==> src/rtl/alu_seq_ctrl.sv <==
// rtl/alu_seq_ctrl.sv - byte-serial sequencer driving an external 8-bit ALU for wide ADD/AND/OR
// One ALU byte per EXEC cycle, LSB first; flags are finalised on the last byte.

`ifndef ADD_FN
`define ADD_FN 2'b00
`endif
`ifndef AND_FN
`define AND_FN 2'b01
`endif
`ifndef OR_FN
`define OR_FN 2'b10
`endif

module alu_seq_ctrl #(
  parameter int NBYTES = 4
) (
  input  logic                  clk,
  input  logic                  rst,
  input  logic                  start,
  input  logic [1:0]            op,
  input  logic [8*NBYTES-1:0]   a,
  input  logic [8*NBYTES-1:0]   b,
  input  logic                  carry_in,
  output logic                  busy,
  output logic                  done,
  output logic                  err,
  output logic [8*NBYTES-1:0]   result,
  output logic [2:0]            CZN,
  output logic [7:0]            alu_in1,
  output logic [7:0]            alu_in2,
  output logic                  c_in,
  output logic [1:0]            opcode,
  input  logic [7:0]            alu_out,
  input  logic [2:0]            CZN_from_ALU
);

  localparam int W  = 8 * NBYTES;
  localparam int IW = (NBYTES > 1) ? $clog2(NBYTES) : 1;

  typedef enum logic [1:0] {IDLE, EXEC, DONE} state_t;

  state_t          state_q, state_d;
  logic [IW-1:0]   idx_q;
  logic [1:0]      op_q;
  logic [W-1:0]    a_q, b_q;
  logic            cin_q;
  logic            carry_q;
  logic            zacc_q;
  logic [W-1:0]    result_q;
  logic [2:0]      czn_q;
  logic            err_q;

  logic            legal_op;
  logic            last_byte;
  logic            zacc_next;
  logic [IW+2:0]   byte_lsb;
  logic            unused_alu_flags;

  assign legal_op  = (op == `ADD_FN) || (op == `AND_FN) || (op == `OR_FN);
  assign last_byte = (idx_q == IW'(NBYTES - 1));
  assign zacc_next = zacc_q & (alu_out == 8'h00);
  assign byte_lsb  = {idx_q, 3'b000};

  // The ALU's own Z and N describe a single byte only, so they are not useful here.
  assign unused_alu_flags = ^CZN_from_ALU[2:1];

  assign result = result_q;
  assign CZN    = czn_q;
  assign err    = err_q;

  always_ff @(posedge clk) begin
    if (rst) begin
      state_q <= IDLE;
    end else begin
      state_q <= state_d;
    end
  end

  always_comb begin
    state_d = state_q;
    busy    = 1'b0;
    done    = 1'b0;
    alu_in1 = 8'h00;
    alu_in2 = 8'h00;
    c_in    = 1'b0;
    opcode  = `ADD_FN;
    case (state_q)
      IDLE: begin
        if (start) begin
          state_d = legal_op ? EXEC : DONE;
        end
      end
      EXEC: begin
        busy    = 1'b1;
        alu_in1 = a_q[byte_lsb +: 8];
        alu_in2 = b_q[byte_lsb +: 8];
        opcode  = op_q;
        if (op_q == `ADD_FN) begin
          c_in = (idx_q == '0) ? cin_q : carry_q;
        end
        if (last_byte) begin
          state_d = DONE;
        end
      end
      DONE: begin
        busy    = 1'b1;
        done    = 1'b1;
        state_d = IDLE;
      end
      default: begin
        state_d = IDLE;
      end
    endcase
  end

  always_ff @(posedge clk) begin
    if (rst) begin
      idx_q    <= '0;
      op_q     <= `ADD_FN;
      a_q      <= '0;
      b_q      <= '0;
      cin_q    <= 1'b0;
      carry_q  <= 1'b0;
      zacc_q   <= 1'b1;
      result_q <= '0;
      czn_q    <= 3'b000;
      err_q    <= 1'b0;
    end else begin
      case (state_q)
        IDLE: begin
          if (start) begin
            a_q      <= a;
            b_q      <= b;
            op_q     <= op;
            cin_q    <= carry_in;
            idx_q    <= '0;
            zacc_q   <= 1'b1;
            result_q <= '0;
            czn_q    <= 3'b000;
            err_q    <= ~legal_op;
          end
        end
        EXEC: begin
          result_q[byte_lsb +: 8] <= alu_out;
          zacc_q                  <= zacc_next;
          carry_q                 <= CZN_from_ALU[0];
          if (last_byte) begin
            // The last byte written is the MSB byte, so its bit 7 is the wide N flag.
            czn_q <= {alu_out[7], zacc_next, (op_q == `ADD_FN) & CZN_from_ALU[0]};
          end else begin
            idx_q <= idx_q + 1'b1;
          end
        end
        default: begin
        end
      endcase
    end
  end

endmodule
==> config.mk <==
export PLATFORM = asap7
export DESIGN_NAME = alu_seq_ctrl
export DESIGN_NICKNAME = d
export VERILOG_FILES = /design/src/rtl/alu_seq_ctrl.sv
export SDC_FILE = /design/constraint.sdc
export NUM_CORES = 1
export LEC_CHECK = 0
export BUFFER_PORTS_ARGS = -buffer_cell BUFx2_ASAP7_75t_R
export CAP_MARGIN = 20
export CORE_MARGIN = 2
export CORE_UTILIZATION = 25
export CORNER = BC
export DETAILED_ROUTE_END_ITERATION = 8
export PLACE_DENSITY_LB_ADDON = 0.2
export SLEW_MARGIN = 5
export SYNTH_ARGS = -nofsm -noshare
export SYNTH_HDL_FRONTEND = slang
export SYNTH_SLANG_ARGS = --single-unit
==> constraint.sdc <==
# times in ps, capacitances in fF
create_clock -name clk -period 565 [get_ports clk]
set_clock_uncertainty 20 [all_clocks]
set_input_delay 28.25 -clock clk [delete_from_list [all_inputs] [get_ports clk]]
set_output_delay 28.25 -clock clk [all_outputs]
set_load 2 [all_outputs]
==> qor.csv, run 1 <==
metric;value;unit
relative contribution of the clock network to total power;26.5;%
min-delay worst type;primary input to flip-flop;
clock transition at the registers of the reported paths;24;ps
worst slew slack as a fraction of its limit;42.7;%
die outline width;21.4;microns
class of the most critical setup path;flip-flop to output pin;
net total in the final layout;966;
endpoint type of the worst setup path;output pin;
ys async rst share;0;%
static leakage power;0.0644;uW
number of global-route vias before repair;5817;
Adder-Cell Fraction of Synth Area;0;%
CTS tree;built;
sinks on the clock net;109;
max_cap viols;0;
Tightest Pin Transition;183;ps
1st-iter DRT viols;131;
fraction of final layout cells sized beyond drive strength 1;60.1;%
data arrival time of the worst path;312;ps
vias per std cell;6.20;
final core utilization;34.3;%
total net switching power;203;uW
gate count of the mapped netlist;595;
cell type with the largest total area after synthesis;DFFHQNx1_ASAP7_75t_R;
Final Hold Violating Endpoints;0;
maximum fanout along the worst path;23;
CTS Root Cell;BUFx4_ASAP7_75t_R;
post-cts sizing count;0;
Netlist cell types;26;
XOR/XNOR share of the synthesized area;0;%
pin count of the biggest net entering global routing;90;
half-perimeter wire length after placement;1390;microns
share of the synthesized area in the top cell type;41.9;%
n_diodes;0;
worst setup margin;205;ps
Sum Neg Setup Slack;0;ps
starting density of the core;25.7;%
total number of H-tree levels;3;
first-pass GRT wire length;3240;microns
most frequent cell after synthesis;DFFHQNx1_ASAP7_75t_R;
number of setup violations in the final report;0;
clock insertion delay at the later pin of the skew report;52;ps
clock buffers created by TritonCTS;9;
detail-routed net length per standard cell;2.13;microns
top achievable clock speed;2780;MHz
aggregate routed wire length;2170;microns
ranking of synthesized cells by area;DFFHQNx1_ASAP7_75t_R (42%), OA211x2_ASAP7_75t_R (15%), NAND2x1_ASAP7_75t_R (9.8%), OA21x2_ASAP7_75t_R (4.7%), INVx1_ASAP7_75t_R (4.3%);
main combinational cell family by area after synthesis;compound AO/OA/AOI/OAI gates;
syn_area_per_cell;0.128;sq um
I/O pin cnt;138;
compound-cell area share of the yosys netlist;24.1;%
Final Max Tran Viols;0;
Worst IR Drop VDD;0.00141;V
global-route usage over all layers;5.61;%
#FFs+latches synth;109;
Required @ worst endpoint;517;ps
number of nets with antenna violations after detailed routing;0;
grt ovf;0;
total of warnings raised by yosys;1;
Clock Path Buffers;2;
pre-CTS setup slack;233;ps
Die Height;21.4;microns
Comb pwr share;24.5;%
cells along the critical path;INVx1 -> OA211x2 -> OA21x2 -> BUFx2;
Period Utilization, post-route;63.7;%
outcome;finished clean;
net switching fraction of the power;29.4;%
register area share after synthesis;41.9;%
power density cells;6820;mW/mm^2
placed cell count;810;
routed via count;6291;
Area Overhead vs Synth;33.3;%
time the final worst path needs with I/O delays and setup;360;ps
type of origin of the critical path;flip-flop;
first-pass detailed-route iteration total;4;
floorplan row count;63;
PortBufs;135;
netlist area before placement;75.9;sq um
commonest cells in the netlist;DFFHQNx1_ASAP7_75t_R (109), OA211x2_ASAP7_75t_R (100), NAND2x1_ASAP7_75t_R (85);
maximum single-stage delay on the critical path;92;ps
Floorplan Core Area;295;sq um
routability cong.;0.524;
RSZ-0062 raised after global routing;no;
most common flop cell mapped by yosys;DFFHQNx1_ASAP7_75t_R;
die footprint;459;sq um
proportion of power drawn by flip-flops and latches;49.0;%
number of post-CTS setup repair buffers;0;
synthesized net count;676;
fraction of the mapped netlist area in simple logic gates;23.2;%
worst-path cell with the longest stage delay;DFFHQNx1_ASAP7_75t_R;
non-filler cells, final;1015;
cell-internal power;487;uW
DRC Markers;0;
## stage by stage
step / hold slack [ps] / area [sq um] / power, uW
6_report: 0.444 / 101 / 690
5_1_grt: -0.0864 / 101 / 714
4_1_cts: -10.8 / 99.2 / 693
3_5_place_dp: 20.3 / 85.0 / 486
3_3_place_gp: 20.6 / 85.0 / 486
2_1_floorplan: 13.4 / 75.9 / 463
## repair_timing
action,4_1_cts,5_1_grt
hold buffers,166,23
setup endpoints to repair,0,0
endpoints found under the hold margin,108,22
## critical path: cells and delay by family (launching register included)
family / cells / cell delay [ps]
buffers and inverters: 2 / 84
AOI/OAI and AO/OA: 2 / 73
DFF: 1 / 92
## sequential cells by signal, indices dropped and copies added (netlist names)
name,cells
result,32
CZN,3
op_q,2
cin_q,1
carry_q,1
zacc_q,1
state_q,2
err,1
a_q,32
idx_q,2
b_q,32
## cell usage in the layout, fill, tap and decap left out, types with 12 or more instances in the layout
| cell type | instances |
|---|---|
| OA21x2_ASAP7_75t_R | 35 |
| DFFHQNx1_ASAP7_75t_R | 108 |
| OR2x2_ASAP7_75t_R | 36 |
| AOI21x1_ASAP7_75t_R | 19 |
| OA211x2_ASAP7_75t_R | 100 |
| AND3x1_ASAP7_75t_R | 22 |
| INVx1_ASAP7_75t_R | 74 |
| BUFx2_ASAP7_75t_R | 325 |
| NAND2x1_ASAP7_75t_R | 85 |
| AND2x2_ASAP7_75t_R | 14 |
| OR3x1_ASAP7_75t_R | 23 |
| NOR2x1_ASAP7_75t_R | 12 |
## metal layers
layer / wire length, microns / up-vias / GRT usage, %
M4: 201 / 63 / 2.70
M3: 953 / 267 / 10.6
M2: 930 / 3395 / 12.5
M7: 0 / - / 0
M6: 0 / 0 / 0
M5: 81 / 0 / 1.61
M1: - / 2566 / -
## kinds of logic (layout without fill, tap and decap cells)
logic type / after synthesis / in the layout
AOI/OAI and AO/OA: 160 / 160
buffers and inverters: 126 / 420
and+or+nand+nor: 200 / 200
DFF: 109 / 109
## power by group through the flow
stage,Sequential (uW),Combinational [uW],Clock (uW)
finish,338,169,183
floorplan,344,119,0
global route,340,179,196
detailed placement,350,136,0
global placement,350,136,0
CTS,338,167,188
## final timing paths
| path | from | end | slack (ps) | cells past startpoint |
|---|---|---|---|---|
| worst min register to register | err | err | 21 | 1 |
| worst max register to register | state_q[1] | a_q[13] | 229 | 6 |
| worst min-delay path | rst | result[18] | 0.4 | 3 |
| worst max-delay path | idx_q[0] | alu_in2[1] | 205 | 4 |
## cell type report
class                   count  area (sq um)
fillers                  1513           194
clock buffers              11          1.43
well taps                 126          3.67
clock inverters             4         0.685
inverters                  76          3.40
repair buffers            329          24.3
flip-flops and latches    109          31.8
multi-input cells         360          35.9
Power figures use the tool's default switching activity.
==> run 2: changes to the inputs <==
==> constraint.sdc (replaced) <==
# times in ps, capacitances in fF
create_clock -name clk -period 330 [get_ports clk]
set_clock_uncertainty 20 [all_clocks]
set_input_delay 16.5 -clock clk [delete_from_list [all_inputs] [get_ports clk]]
set_output_delay 16.5 -clock clk [all_outputs]
set_load 2 [all_outputs]
==> qor.csv, run 2 (same netlist as run 1, synthesis figures left out) <==
metric;value;unit
outcome;finished clean;
number of setup violations in the final report;0;
Worst IR Drop VDD;0.00196;V
PortBufs;135;
top achievable clock speed;3550;MHz
Required @ worst endpoint;294;ps
aggregate routed wire length;2190;microns
Buffers & Inverters on Critical Path;2;
global-route usage over all layers;5.47;%
sinks on the clock net;109;
die footprint;459;sq um
power density cells;11400;mW/mm^2
DRC Markers;0;
Final Max Tran Viols;0;
launch point of the worst reg-to-reg path;state_q[0];
maximum fanout along the worst path;23;
pre-CTS setup slack;78.6;ps
grt ovf;0;
clock buffers created by TritonCTS;9;
Tightest Pin Transition;135;ps
first-pass GRT wire length;3180;microns
routed via count;6667;
Floorplan Core Area;295;sq um
min-delay worst type;primary input to flip-flop;
number of fillers in the final layout;1466;
number of post-CTS setup repair buffers;0;
clock transition at the registers of the reported paths;27;ps
maximum single-stage delay on the critical path;79;ps
max_cap viols;0;
static leakage power;0.0692;uW
type of origin of the critical path;flip-flop;
n_diodes;0;
class of the most critical setup path;flip-flop to output pin;
1st-iter DRT viols;149;
Final Hold Violating Endpoints;0;
number of nets with antenna violations after detailed routing;0;
data arrival time of the worst path;246;ps
critical path's top delay family;flip-flops;
startpoint of the most critical hold path;b[25];
I/O pin cnt;138;
launch point of the critical path;idx_q[1];
Period Utilization, post-route;85.5;%
die outline width;21.4;microns
net total in the final layout;1041;
first-pass detailed-route iteration total;3;
RSZ-0062 raised after global routing;no;
clock insertion delay at the later pin of the skew report;52;ps
endpoint type of the worst setup path;output pin;
CTS Root Cell;BUFx4_ASAP7_75t_R;
starting density of the core;25.7;%
CTS tree;built;
Area Overhead vs Synth;41.1;%
vias per std cell;6.11;
half-perimeter wire length after placement;1420;microns
worst-path cell with the longest stage delay;DFFHQNx2_ASAP7_75t_R;
time the final worst path needs with I/O delays and setup;282;ps
floorplan row count;63;
Power Total;1220;uW
Sum Neg Setup Slack;0;ps
number of global-route vias before repair;5887;
commonest cells after routing, fill and taps aside;BUFx2_ASAP7_75t_R (392), DFFHQNx1_ASAP7_75t_R (108), OA211x2_ASAP7_75t_R (100), NAND2x1_ASAP7_75t_R (85), INVx1_ASAP7_75t_R (74);
total number of H-tree levels;3;
Die Height;21.4;microns
worst setup margin;48.0;ps
fraction of final layout cells sized beyond drive strength 1;63.2;%
cells along the critical path;BUFx3 -> NAND2x1 -> OA211x2 -> OA21x2 -> BUFx2;
Clock Path Buffers;2;
worst slew slack as a fraction of its limit;57.8;%
detail-routed net length per standard cell;2.00;microns
routability cong.;0.521;
most frequent standard cell in the layout excluding fill and tap cells;BUFx2_ASAP7_75t_R;
pin count of the biggest net entering global routing;51;
[run 2: cell count changes in the layout (fill, tap and decap cells not counted), sizes merged]
cell,change
BUF,+75
INV,+1
[run 2: report_power, final]
group / switching (uW) / leakage, uW / total, uW / internal [uW]
Clock: 196 / 0.00182 / 337 / 141
Sequential: 26.1 / 0.0177 / 575 / 549
Combinational: 136 / 0.0497 / 312 / 176
Total: 358 / 0.0692 / 1220 / 866
[run 2: per-layer routing]
metal,share of wire (%),routed length (microns),GRT usage (%),vias up
M3,45,978,10.1,287
M2,44,955,12.7,3600
M7,0,0,0,-
M4,8.6,189,2.47,63
M6,0,0,0,0
M5,2.8,62,1.46,0
M1,-,-,-,2717
[run 2: cell type report]
cell class | instances | area [sq um] | share of cell area [%]
multi-input cells | 360 | 35.9 | 33.6
flip-flops and latches | 109 | 31.8 | 29.7
repair buffers | 404 | 29.9 | 27.9
well taps | 126 | 3.67 | 3.43
inverters | 76 | 3.40 | 3.17
clock buffers | 11 | 1.59 | 1.48
clock inverters | 5 | 0.758 | 0.708
[run 2: worst paths after layout]
kind | depth (start not counted) | slack, ps | end
worst max-delay path | 5 | 48 | alu_in1[2]
worst min register to register | 1 | 21 | err
worst min-delay path | 5 | 3 | b_q[25]
worst max register to register | 6 | 66 | a_q[20]
[run 2: per-stage QoR]
step	util (%)	hold WS (ps)	cells	cell area (sq um)
2_1_floorplan	-	1.67	595	75.9
6_report	36.3	2.58	1091	107
3_3_place_gp	29.2	18.9	818	86.0
5_1_grt	36.3	-0.266	1091	107
4_1_cts	34.1	-23.4	1002	101
3_5_place_dp	29.2	19.1	818	86.0
[run 2: timing repair]
| item | CTS | global route |
|---|---|---|
| hold buffers | 168 | 89 |
| gates resized for setup | 0 | 0 |
| hold endpoints to repair | 108 | 60 |
[run 2: worst register-to-register path, stage delays in order, from the launching register on]
cell and delay (ps):
DFFHQNx1_ASAP7_75t_R 65, INVx5_ASAP7_75t_R 17, OR3x2_ASAP7_75t_R 52, BUFx6f_ASAP7_75t_R 37, OR2x2_ASAP7_75t_R 39, BUFx2_ASAP7_75t_R 13, OA211x2_ASAP7_75t_R 24
